`src/rtl/pipe_stage_buf_if.sv`:
```
// Handshake bundle between two CPU stages: the upstream entry (payload, PC, exception codes)
// and the downstream head. slave = the stage buffer, master = whoever drives and consumes it.
interface pipe_stage_buf_if #(
  parameter int DATA_W = 32,
  parameter int PC_W   = 32,
  parameter int EXC_W  = 5
);
  logic              in_valid;
  logic              in_ready;
  logic [DATA_W-1:0] in_data;
  logic [PC_W-1:0]   in_pc;
  logic [EXC_W-1:0]  in_exc;
  logic [EXC_W-1:0]  local_exc;
  logic              out_valid;
  logic              out_ready;
  logic [DATA_W-1:0] out_data;
  logic [PC_W-1:0]   out_pc;
  logic [EXC_W-1:0]  out_exc;

  // Valid/ready: a transfer happens on a rising edge where both valid and ready are high.
  // A valid side holds its payload stable until that edge; ready may change freely.
  modport slave (
    input  in_valid, in_data, in_pc, in_exc, local_exc, out_ready,
    output in_ready, out_valid, out_data, out_pc, out_exc
  );

  modport master (
    output in_valid, in_data, in_pc, in_exc, local_exc, out_ready,
    input  in_ready, out_valid, out_data, out_pc, out_exc
  );
endinterface

```
`src/rtl/pipe_stage_buf.sv`:
```
// Pipeline stage register carrying payload, PC and merged exception code between two stages,
// with optional 2-entry skid buffer (SKID=1), flush and interrupt kill.
module pipe_stage_buf #(
  parameter int DATA_W = 32,
  parameter int PC_W   = 32,
  parameter int EXC_W  = 5,
  parameter int SKID   = 1
) (
  input  logic               clk,
  input  logic               reset,
  pipe_stage_buf_if.slave    bus,
  input  logic               flush,
  input  logic               kill,
  output logic [1:0]         count
);

  logic              r_head_v;
  logic [DATA_W-1:0] r_head_data;
  logic [PC_W-1:0]   r_head_pc;
  logic [EXC_W-1:0]  r_head_exc;
  logic              r_skid_v;
  logic [DATA_W-1:0] r_skid_data;
  logic [PC_W-1:0]   r_skid_pc;
  logic [EXC_W-1:0]  r_skid_exc;
  logic [1:0]        r_count;

  logic              w_acc;
  logic              w_pop;
  logic [EXC_W-1:0]  w_exc;

  // Older exception (from earlier stages) wins over one detected here.
  assign w_exc = (bus.in_exc != '0) ? bus.in_exc : bus.local_exc;

  // With the skid buffer, in_ready comes straight from the occupancy register so it
  // has no combinational path from out_ready.
  assign bus.in_ready = (SKID != 0) ? (r_count != 2'd2) : (!r_head_v || bus.out_ready);

  assign w_acc = bus.in_valid && bus.in_ready;
  assign w_pop = r_head_v && bus.out_ready;

  assign bus.out_valid = r_head_v;
  assign bus.out_data  = r_head_data;
  assign bus.out_pc    = r_head_pc;
  assign bus.out_exc   = r_head_exc;
  assign count         = r_count;

  always_ff @(posedge clk) begin
    if (reset || kill) begin
      r_head_v    <= 1'b0;
      r_head_data <= '0;
      r_head_pc   <= '0;
      r_head_exc  <= '0;
      r_skid_v    <= 1'b0;
      r_skid_data <= '0;
      r_skid_pc   <= '0;
      r_skid_exc  <= '0;
      r_count     <= 2'd0;
    end else if (flush) begin
      r_head_v <= 1'b0;
      r_skid_v <= 1'b0;
      r_count  <= 2'd0;
    end else begin
      r_count <= r_count + {1'b0, w_acc} - {1'b0, w_pop};
      if (SKID != 0) begin
        if (w_pop && r_skid_v) begin
          // Skid full means in_ready is low, so nothing new arrives on this edge.
          r_head_data <= r_skid_data;
          r_head_pc   <= r_skid_pc;
          r_head_exc  <= r_skid_exc;
          r_skid_v    <= 1'b0;
        end else if (w_pop || !r_head_v) begin
          r_head_v <= w_acc;
          if (w_acc) begin
            r_head_data <= bus.in_data;
            r_head_pc   <= bus.in_pc;
            r_head_exc  <= w_exc;
          end
        end else if (w_acc) begin
          r_skid_v    <= 1'b1;
          r_skid_data <= bus.in_data;
          r_skid_pc   <= bus.in_pc;
          r_skid_exc  <= w_exc;
        end
      end else begin
        if (w_acc) begin
          r_head_v    <= 1'b1;
          r_head_data <= bus.in_data;
          r_head_pc   <= bus.in_pc;
          r_head_exc  <= w_exc;
        end else if (w_pop) begin
          r_head_v <= 1'b0;
        end
      end
    end
  end

endmodule

```
`src/flat_wrapper.sv`:
```
// flat-port wrapper written by rule: the top's interface ports become plain ports
module pipe_stage_buf_flat 
#(
  parameter int DATA_W = 32,
  parameter int PC_W   = 32,
  parameter int EXC_W  = 5,
  parameter int SKID   = 1
)
  (clk, reset, flush, kill, count, bus_in_valid, bus_in_data, bus_in_pc, bus_in_exc, bus_local_exc, bus_out_ready, bus_in_ready, bus_out_valid, bus_out_data, bus_out_pc, bus_out_exc);
  pipe_stage_buf_if #(.DATA_W(DATA_W), .PC_W(PC_W), .EXC_W(EXC_W)) bus_i ();
  input  logic clk;
  input  logic reset;
  input  logic flush;
  input  logic kill;
  output logic [1:0] count;
  input wire logic [$bits(bus_i.in_valid)-1:0] bus_in_valid;
  input wire logic [$bits(bus_i.in_data)-1:0] bus_in_data;
  input wire logic [$bits(bus_i.in_pc)-1:0] bus_in_pc;
  input wire logic [$bits(bus_i.in_exc)-1:0] bus_in_exc;
  input wire logic [$bits(bus_i.local_exc)-1:0] bus_local_exc;
  input wire logic [$bits(bus_i.out_ready)-1:0] bus_out_ready;
  output wire logic [$bits(bus_i.in_ready)-1:0] bus_in_ready;
  output wire logic [$bits(bus_i.out_valid)-1:0] bus_out_valid;
  output wire logic [$bits(bus_i.out_data)-1:0] bus_out_data;
  output wire logic [$bits(bus_i.out_pc)-1:0] bus_out_pc;
  output wire logic [$bits(bus_i.out_exc)-1:0] bus_out_exc;
  assign bus_i.in_valid = bus_in_valid;
  assign bus_i.in_data = bus_in_data;
  assign bus_i.in_pc = bus_in_pc;
  assign bus_i.in_exc = bus_in_exc;
  assign bus_i.local_exc = bus_local_exc;
  assign bus_i.out_ready = bus_out_ready;
  assign bus_in_ready = bus_i.in_ready;
  assign bus_out_valid = bus_i.out_valid;
  assign bus_out_data = bus_i.out_data;
  assign bus_out_pc = bus_i.out_pc;
  assign bus_out_exc = bus_i.out_exc;
  pipe_stage_buf #(.DATA_W(DATA_W), .PC_W(PC_W), .EXC_W(EXC_W), .SKID(SKID)) u_core (.clk(clk), .reset(reset), .bus(bus_i), .flush(flush), .kill(kill), .count(count));
endmodule
```
`config.mk`:
```
export PLATFORM = ihp-sg13g2
export DESIGN_NAME = pipe_stage_buf_flat
export DESIGN_NICKNAME = d
export VERILOG_FILES = /design/src/rtl/pipe_stage_buf_if.sv /design/src/rtl/pipe_stage_buf.sv /design/src/flat_wrapper.sv
export SDC_FILE = /design/constraint.sdc
export NUM_CORES = 1
export LEC_CHECK = 0
export BUFFER_PORTS_ARGS = -buffer_cell sg13g2_buf_2
export CORE_ASPECT_RATIO = 1.4
export CORE_MARGIN = 24
export CORE_UTILIZATION = 40
export DETAILED_ROUTE_END_ITERATION = 16
export PLACE_DENSITY_LB_ADDON = 0.2
export SLEW_MARGIN = 30
export SYNTH_ARGS = -nofsm -noshare
export SYNTH_HDL_FRONTEND = slang
export SYNTH_SLANG_ARGS = --single-unit
```
`constraint.sdc`:
```
create_clock -name clk -period 1 [get_ports clk]
set_input_delay 0.05 -clock clk [delete_from_list [all_inputs] [get_ports clk]]
set_output_delay 0.05 -clock clk [all_outputs]
set_load 0.005 [all_outputs]
```
==> run_results.csv, run 1 <==
group,metric,value,unit
route,first_pass_iters,4,
logic_synthesis,ys_top_cells_by_count,"dfrbpq_1, nand2_1, nor3_1, a21oi_1, mux2_1",
worst_setup_path,timing.reg2reg.setup_slack,-0.09,ns
global_route,grt_pass1_vias,7291,
logic_synthesis,synthFlopType,"dfrbpq_1",
sta,fin_crit_sh,1.09,
route,post-route-drc-count,0,
route,antenna_left,0,
cells_and_area,drive_gt1_frac,0.484,
place,port_buffers,152,
sta,fin_tns_setup,-7.87,ns
clock_network,worstSkewPairLatency,0.37,ns
global_route,antenna_found_initial,0,
clock_network,cts.sinks,142,
worst_setup_path,critPathArrivalTime,1.34,ns
worst_setup_path,end_kind,"flop",
sta,finalMaxSlewViolations,0,
die,ios,153,
route,avgRoutedWirePerCell,25.8,um
run,drv_cap,0,
power,p_leak,925,nW
worst_setup_path,cp-start-kind,"flop",
cells_and_area,syn2layout_area_growth,63.3,%
logic_synthesis,synth_area_per_cell,18.5,um^2
die,tapcell.inserted,0,
worst_setup_path,crit_fanout,7,
cells_and_area,insertedDiodeCount,0,
die,die_h,268,um
sta,min_period,1.09,ns
power,power.density,719,mW/mm^2
sta,drv_fanout,1,
logic_synthesis,ys_types,33,
die,start_util,0.410,
sta,rsz0062_at_grt,"yes",
clock_network,clk_pin_slew,0.03,ns
sta,worst_hold_slack,0.0574,ns
global_route,grt_pass1_wl,49600,um
logic_synthesis,ys_warn_count,1,
cells_and_area,final_nets,1360,
power,ir_drop,7.79,mV
logic_synthesis,synth_top_area_cell,"dfrbpq_1",
die,core_area,0.0338,mm^2
worst_setup_path,crit_chain,"buf_8 > and2_1 > a22oi_1 > buf_2 > buf_16 > buf_2 > nor3_1 > nor3_2",
sta,finClkSkew,0.00857,ns
logic_synthesis,synthesis.area,0.0138,mm^2
sta,relSlewSlack,0.899,
clock_network,htreeDepth,5,
sta,setup_ws,-0.0911,ns
route,wl,33300,um
place,dpl.hpwl,23400,um
logic_synthesis,synth-seq-cells,142,
worst_setup_path,required,1.25,ns
logic_synthesis,synthCells,747,
worst_setup_path,crit_type,"reg2reg",
outcome,violations,"max-fanout violations, negative setup slack",
route,vias,6828,
logic_synthesis,synthTopCellsByArea,"dfrbpq_1, mux2_1, nand2_1",
logic_synthesis,yosysMostFrequentCell,"dfrbpq_1",
die,rows,57,
die,die_x,205,um
clock_network,clock_path_buffers,3,
logic_synthesis,yosysSeqAreaShare,0.502,
sta,finalSetupViolCount,138,
clock_network,cts_tree,"done",
hold_path,min_path_type,"in2reg",
worst_setup_path,cp_slowest_cell,"dfrbpq_2",
sta,hold_viol,0,
place,routabilityCongestion,0.531,
global_route,grt_util_all_layers,0.0783,
logic_synthesis,yosys.area.top_type_share,0.502,
global_route,grt_max_degree,17,
sta,timing.fmax,916,MHz
route,vias_per_cell,5.28,
place,dp_slack,-0.288,ns
clock_network,cts_buffers,49,
global_route,overflow,0,
worst_setup_path,path_common_cell,"buf_2",
cells_and_area,fillCellCount,1560,
sta,tightest_slew,0.254,ns
outcome,status,"complete, but fails checks",
worst_setup_path,cpPeakStageDelay,0.20,ns
clock_network,clockRootBuffer,"buf_8",
route,initialDrtViolationCount,278,
die,die_area,0.0550,mm^2
-- what timing repair did --
item / 4_1_cts / 5_1_grt
setup buffers: 31 / 16
hold buffers: 71 / 3
endpoints found under the setup margin: 139 / 140
pin swaps: 83 / 99
gates resized for setup: 164 / 156
hold endpoints to repair: 121 / 4
-- registers in the layout, indices dropped and copies added, names as in the netlist --
name,flops
u_core.bus.out_valid,1
u_core.r_skid_exc,5
u_core.bus.out_data,32
u_core.bus.out_pc,32
u_core.r_skid_data,32
u_core.count,2
u_core.r_skid_v,1
u_core.r_skid_pc,32
u_core.bus.out_exc,5
-- worst paths after layout --
path,from,end,cells past startpoint
min,bus_out_ready,u_core.count[1]$_SDFF_PP0_,5
max reg2reg,u_core.bus.out_valid$_SDFFE_PP0P_,u_core.bus.out_pc[17]$_SDFFE_PP0P_,8
min reg2reg,u_core.bus.out_data[16]$_SDFFE_PP0P_,u_core.bus.out_data[16]$_SDFFE_PP0P_,2
max,u_core.bus.out_valid$_SDFFE_PP0P_,u_core.bus.out_pc[17]$_SDFFE_PP0P_,8
-- critical path, delay by kind of cell (launching register included) --
kind | cells | cell delay (ns)
AOI/OAI and AO/OA | 1 | 0.08
buffers and inverters | 4 | 0.39
DFF | 1 | 0.20
and+or+nand+nor | 3 | 0.31
-- report_power, final --
| group | total, mW | switching [mW] | internal [mW] |
|---|---|---|---|
| Combinational | 1.49 | 0.674 | 0.812 |
| Sequential | 7.87 | 0.0421 | 7.83 |
| Clock | 6.90 | 2.12 | 4.78 |
-- layout by cell type (no fill, tap or decap), types with 3 or more instances in the layout --
| cell type | n |
|---|---|
| buf_4 | 18 |
| nor2b_1 | 4 |
| a21oi_2 | 109 |
| nor2_1 | 6 |
| dlygate4sd3_1 | 74 |
| mux2_1 | 64 |
| tiehi | 142 |
| a21oi_1 | 26 |
| dfrbpq_1 | 141 |
| nand2_2 | 73 |
| buf_8 | 88 |
| nor3_2 | 107 |
| inv_1 | 16 |
| nand2_1 | 66 |
| a221oi_1 | 5 |
| or2_1 | 6 |
| and2_1 | 7 |
| a22oi_1 | 6 |
| buf_2 | 173 |
| nor2_2 | 4 |
| buf_16 | 47 |
| nor3_1 | 32 |
| o21ai_1 | 3 |
| buf_1 | 61 |
-- metal layers --
layer / up-vias / wire, um / track usage
Metal5: - / 0 / 0
Metal4: 0 / 685 / 0.00158
Metal3: 77 / 13400 / 0.118
Metal2: 3076 / 19200 / 0.202
Metal1: 3675 / - / -
-- final cells by class --
class / count / area (um^2) / share of cell area
tie cells: 142 / 1030 / 0.0456
multi-input cells: 529 / 6840 / 0.302
flip-flops and latches: 142 / 6960 / 0.308
clock inverters: 14 / 76.2 / 0.00337
clock buffers: 49 / 1500 / 0.0665
repair buffers: 412 / 6190 / 0.273
inverters: 4 / 25.4 / 0.00112
-- cells by family after synthesis --
| logic type | count (synthesis) | share of synthesized area |
|---|---|---|
| and+or+nand+nor | 314 | 0.215 |
| buffers and inverters | 75 | 0.0764 |
| AOI/OAI and AO/OA | 149 | 0.120 |
| other | 1 | 0.000524 |
| muxes | 64 | 0.0838 |
| DFF | 142 | 0.502 |
| xor gates and xnor gates | 2 | 0.00210 |
-- through the flow --
step                      utilization  power [mW]  instances  instance area, um^2
after CTS                       0.632        16.2       1274                21400
after floorplan                     -        8.50        888                14900
after global routing            0.669        16.8       1292                22600
after detailed placement        0.504        8.91       1110                17100
final                           0.669        16.3       1292                22600
after global placement          0.504        8.90       1110                17100
Power figures use the tool's default switching activity.
==> run 2, diff against run 1 <==
MAX_ROUTING_LAYER = Metal4   (was not set)
==> run 2 against run 1 <==
  * The run still ends with max-fanout violations, negative setup slack unresolved
  * Combinational power is essentially flat
  * Via count is 0.34% lower
  * Sequential cell count is the same
  * Hold slack improved by 0.0016 ns
  * Clock skew increased by 0.0016 ns
  * Wire length decreased by 0.73%
  * Maximum frequency is 1.4% lower
  * Sequential power about the same
  * Non-clock buffer count decreased by 1
==> run_results.csv, run 2 (synthesis gave the netlist of run 1 again) <==
group,metric,value,unit
global_route,antenna_found_initial,0,
sta,finalSetupViolCount,137,
sta,finClkSkew,0.0101,ns
worst_setup_path,cp-start-kind,"flop",
route,post-route-drc-count,0,
sta,drv_fanout,1,
power,power.density,722,mW/mm^2
clock_network,clk_pin_slew,0.03,ns
cells_and_area,insertedDiodeCount,0,
die,die_area,0.0550,mm^2
clock_network,cts_buffers,49,
worst_setup_path,crit_fanout,7,
worst_setup_path,crit_type,"reg2reg",
clock_network,cts_tree,"done",
outcome,violations,"max-fanout violations, negative setup slack",
clock_network,htreeDepth,5,
place,dpl.hpwl,23400,um
worst_setup_path,required,1.25,ns
sta,setup_ws,-0.106,ns
place,port_buffers,152,
place,placed_cells,1110,
global_route,overflow,0,
sta,tightest_slew,0.256,ns
die,start_util,0.410,
die,ios,153,
sta,rsz0062_at_grt,"yes",
power,power,16.2,mW
run,drv_cap,0,
route,vias,6805,
cells_and_area,final_common_cell,"buf_2",
die,rows,57,
global_route,grt_pass1_vias,7342,
sta,finalMaxSlewViolations,0,
sta,timing.fmax,904,MHz
route,initialDrtViolationCount,328,
route,wl,33100,um
route,antenna_left,0,
die,die_h,268,um
cells_and_area,layout_common_cells,"buf_2, tiehi, dfrbpq_1, nor3_2, a21oi_2",
sta,min_period,1.11,ns
clock_network,worstSkewPairLatency,0.38,ns
place,routabilityCongestion,0.659,
sta,fin_crit_sh,1.11,
global_route,grt_util_all_layers,0.108,
die,tapcell.inserted,0,
die,die_x,205,um
clock_network,cts.sinks,142,
place,dp_slack,-0.288,ns
cells_and_area,drive_gt1_frac,0.477,
sta,fin_tns_setup,-8.42,ns
cells_and_area,instances_no_fill,1291,
worst_setup_path,end_kind,"flop",
outcome,status,"complete, but fails checks",
clock_network,clockRootBuffer,"buf_8",
power,ir_drop,11.0,mV
power,p_leak,928,nW
route,avgRoutedWirePerCell,25.6,um
hold_path,min_path_type,"in2reg",
clock_network,clock_path_buffers,3,
die,core_area,0.0338,mm^2
worst_setup_path,critPathArrivalTime,1.36,ns
cells_and_area,final_nets,1359,
route,first_pass_iters,4,
sta,hold_viol,0,
cells_and_area,syn2layout_area_growth,62.5,%
sta,relSlewSlack,0.898,
global_route,grt_pass1_wl,49800,um
global_route,grt_max_degree,17,
route,vias_per_cell,5.27,
[run 2: changes by cell type in the layout (fill, tap and decap cells not counted)]
cell	change
nor3_2	+1
buf_16	-1
nand2_2	-4
nor3_1	-1
buf_1	-1
a21oi_2	-4
a21oi_1	+4
buf_2	+3
buf_8	-2
nand2_1	+4
nor2_1	+2
nor2_2	-2
[run 2: per-layer routing]
layer / wire [um] / vias to the layer above / global-route usage
Metal1: - / 3665 / -
Metal2: 19000 / 3047 / 0.202
Metal3: 13400 / 93 / 0.118
Metal4: 686 / 0 / 0.00198
Metal5: 0 / - / -
[run 2: timing repair]
item,CTS,global route
resized for setup,164,143
setup buffers,31,15
setup endpoints to repair,139,140
hold buffers,71,3
pin swaps,83,88
endpoints found under the hold margin,121,4
[run 2: critical path, cell delays in order (launching register included)]
cell and delay, ns:
dfrbpq_2 0.20, buf_8 0.08, and2_1 0.09, a22oi_1 0.08, buf_2 0.13, buf_16 0.10
buf_2 0.08, nor3_1 0.17, nor3_2 0.06
[run 2: path summary, 6_finish.rpt]
check,startpoint,end,slack [ns],cells past startpoint
setup / recovery,u_core.bus.out_valid$_SDFFE_PP0P_,u_core.bus.out_pc[17]$_SDFFE_PP0P_,-0.11,8
setup reg to reg,u_core.bus.out_valid$_SDFFE_PP0P_,u_core.bus.out_pc[17]$_SDFFE_PP0P_,-0.11,8
hold reg to reg,u_core.bus.out_data[16]$_SDFFE_PP0P_,u_core.bus.out_data[16]$_SDFFE_PP0P_,0.28,2
hold / removal,bus_out_ready,u_core.count[1]$_SDFF_PP0_,0.06,5
[run 2: where the power goes]
| group | switching, mW | internal, mW |
|---|---|---|
| Clock | 2.11 | 4.78 |
| Sequential | 0.0420 | 7.83 |
| Combinational | 0.672 | 0.812 |
[run 2: area by class of cell]
type | instances | area [um^2]
clock buffer | 49 | 1500
clock inverter | 14 | 76.2
fill | 1573 | 11300
inverter | 4 | 25.4
multi-input combinational | 529 | 6800
sequential | 142 | 6960
tie | 142 | 1030
timing repair buffer | 411 | 6110
[run 2: through the flow]
stage | util | area, um^2 | hold WS, ns
floorplan | - | 14900 | 0.156
global placement | 0.504 | 17100 | 0.226
detailed placement | 0.504 | 17100 | 0.230
CTS | 0.632 | 21400 | -0.160
global route | 0.666 | 22500 | 0.0691
finish | 0.666 | 22500 | 0.0590
==> run 3, diff against run 2 <==
CORE_ASPECT_RATIO = 0.8   (was 1.4)
==> run 3 against run 2 <==
  * Via count fell by 0.37%
  * The run still ends with max-fanout violations, negative setup slack unresolved
  * Count of clock-buffer cells in the layout did not move
  * Sequential cell count did not move
  * Worst setup slack improved by 0.012 ns
  * Power barely moved
  * Combinational power barely moved
  * Design area rose by 0.98%
  * Global-route usage barely moved
  * First-iteration DRC count fell by 18%
  * Non-clock buffer count fell by 13
  * Die area fell by 0.26%
==> run_results.csv, run 3 (synthesis gave the netlist of run 1 again) <==
group,metric,value,unit
worst_setup_path,crit_fanout,8,
sta,fin_crit_sh,1.09,
worst_setup_path,path_common_cell,"buf_8",
die,rows,43,
place,routabilityCongestion,0.658,
clock_network,worstSkewPairLatency,0.37,ns
clock_network,clk_pin_slew,0.03,ns
sta,finalMaxSlewViolations,0,
route,first_pass_iters,4,
worst_setup_path,critPathArrivalTime,1.33,ns
clock_network,cts_buffers,49,
route,wl_metal3,15200,um
power,power.density,714,mW/mm^2
sta,relSlewSlack,0.902,
global_route,grt_max_degree,17,
route,post-route-drc-count,0,
sta,timing.fmax,914,MHz
power,p_comb_frac,0.091,
sta,finClkSkew,0.00414,ns
hold_path,hold_depth,4,
global_route,grt_pass1_wl,49900,um
cells_and_area,layout_common_cells,"buf_2, tiehi, dfrbpq_1, nor3_2, a21oi_2",
sta,rsz0062_at_grt,"yes",
clock_network,htreeDepth,5,
place,port_buffers,152,
die,tapcell.inserted,0,
clock_network,cts_tree,"done",
worst_setup_path,crit_type,"reg2reg",
worst_setup_path,cp-start-kind,"flop",
die,die_x,256,um
run,drv_cap,0,
power,sw_frac_of_total,0.174,
power,ir_drop,11.9,mV
worst_setup_path,end_kind,"flop",
route,vias,6780,
global_route,antenna_found_initial,0,
die,die_area,0.0549,mm^2
sta,worst_hold_slack,0.00863,ns
worst_setup_path,crit_chain,"nor2b_2 > buf_8 > o21ai_1 > buf_2 > buf_8 > buf_16 > a21oi_2 > nor3_2",
route,top_layer_used,"Metal4",
cells_and_area,syn2layout_area_growth,64.1,%
cells_and_area,insertedDiodeCount,0,
sta,setup_ws,-0.0940,ns
power,p_leak,919,nW
die,die_h,214,um
outcome,status,"complete, but fails checks",
sta,tightest_slew,0.245,ns
worst_setup_path,required,1.24,ns
route,vias_per_cell,5.31,
cells_and_area,drive_gt1_frac,0.506,
sta,hold_viol,0,
route,wl_metal2,18300,um
power,intPower,13.4,mW
place,dpl.hpwl,23900,um
cells_and_area,final_nets,1346,
sta,drv_fanout,1,
power,power.share.clock,0.424,
clock_network,clock_path_buffers,3,
die,core_area,0.0338,mm^2
power,p_sw,2.82,mW
worst_setup_path,timing.reg2reg.setup_slack,-0.09,ns
sta,min_period,1.09,ns
power,seq_power_share,0.485,
route,wl,33700,um
route,avgRoutedWirePerCell,26.4,um
route,initialDrtViolationCount,269,
global_route,grt_util_all_layers,0.109,
clock_network,clockRootBuffer,"buf_8",
route,antenna_left,0,
sta,finalSetupViolCount,125,
worst_setup_path,cp_slowest_cell,"dfrbpq_1",
global_route,grt_pass1_vias,7412,
clock_network,cts.sinks,142,
hold_path,min_path_type,"in2reg",
route,route.metal4.wl,186,um
cells_and_area,final_common_cell,"buf_2",
worst_setup_path,cpPeakStageDelay,0.17,ns
power,power,16.2,mW
global_route,overflow,0,
outcome,violations,"max-fanout violations, negative setup slack",
die,ios,153,
worst_setup_path,reg2reg_depth,8,
die,start_util,0.410,
[run 3: path summary, 6_finish.rpt]
kind                                                          from                                  to
worst max-delay path                    u_core.count[1]$_SDFF_PP0_  u_core.bus.out_pc[17]$_SDFFE_PP0P_
worst min register to register  u_core.bus.out_pc[11]$_SDFFE_PP0P_  u_core.bus.out_pc[11]$_SDFFE_PP0P_
worst max register to register          u_core.count[1]$_SDFF_PP0_  u_core.bus.out_pc[17]$_SDFFE_PP0P_
worst min-delay path                                 bus_in_exc[3]   u_core.r_skid_exc[3]$_SDFFE_PP0P_
[run 3: final cells by class]
type	count	area (um^2)
Fill cell	1558	11100
Inverter	4	25.4
Clock inverter	14	76.2
Timing Repair Buffer	398	6210
Clock buffer	49	1500
Multi-Input combinational cell	529	6930
Sequential cell	142	6960
Tie cell	142	1030
[run 3: power by group through the flow]
stage / registers [mW] / logic (mW) / clock network, mW
5_1_grt: 7.87 / 1.59 / 7.25
3_5_place_dp: 7.93 / 1.01 / 0
4_1_cts: 7.87 / 1.30 / 6.96
6_report: 7.87 / 1.48 / 6.88
2_1_floorplan: 7.92 / 0.572 / 0
3_3_place_gp: 7.93 / 1.01 / 0
[run 3: per-layer routing]
metal | vias up | global-route usage
Metal5 | - | -
Metal4 | 0 | 0
Metal3 | 45 | 0.134
Metal2 | 3106 | 0.185
Metal1 | 3629 | -
[run 3: critical path, delay by kind of cell, from the launching register on]
| kind | cells | cell delay (ns) |
|---|---|---|
| AO/OA/AOI/OAI | 2 | 0.20 |
| flip-flops | 1 | 0.17 |
| buffers and inverters | 4 | 0.41 |
| AND/OR/NAND/NOR | 2 | 0.18 |
[run 3: what timing repair did]
item	CTS	global route
setup buffers	12	23
pin swaps	73	124
gates cloned	0	0
hold buffers	74	0
gates resized for setup	141	207
setup endpoints to repair	132	139
endpoints found under the hold margin	115	0
[run 3: through the flow]
stage	setup WS [ns]	instance area [um^2]	std cells	TNS, ns	utilization
detailed placement	-0.123	17100	1108	-9.70	0.506
finish	-0.0940	22700	1278	-5.21	0.673
global placement	-0.0912	17100	1108	-6.97	0.506
global route	-0.161	22700	1278	-14.13	0.673
CTS	-0.0582	21000	1256	-3.26	0.621
floorplan	-0.00815	14900	888	-0.396	-
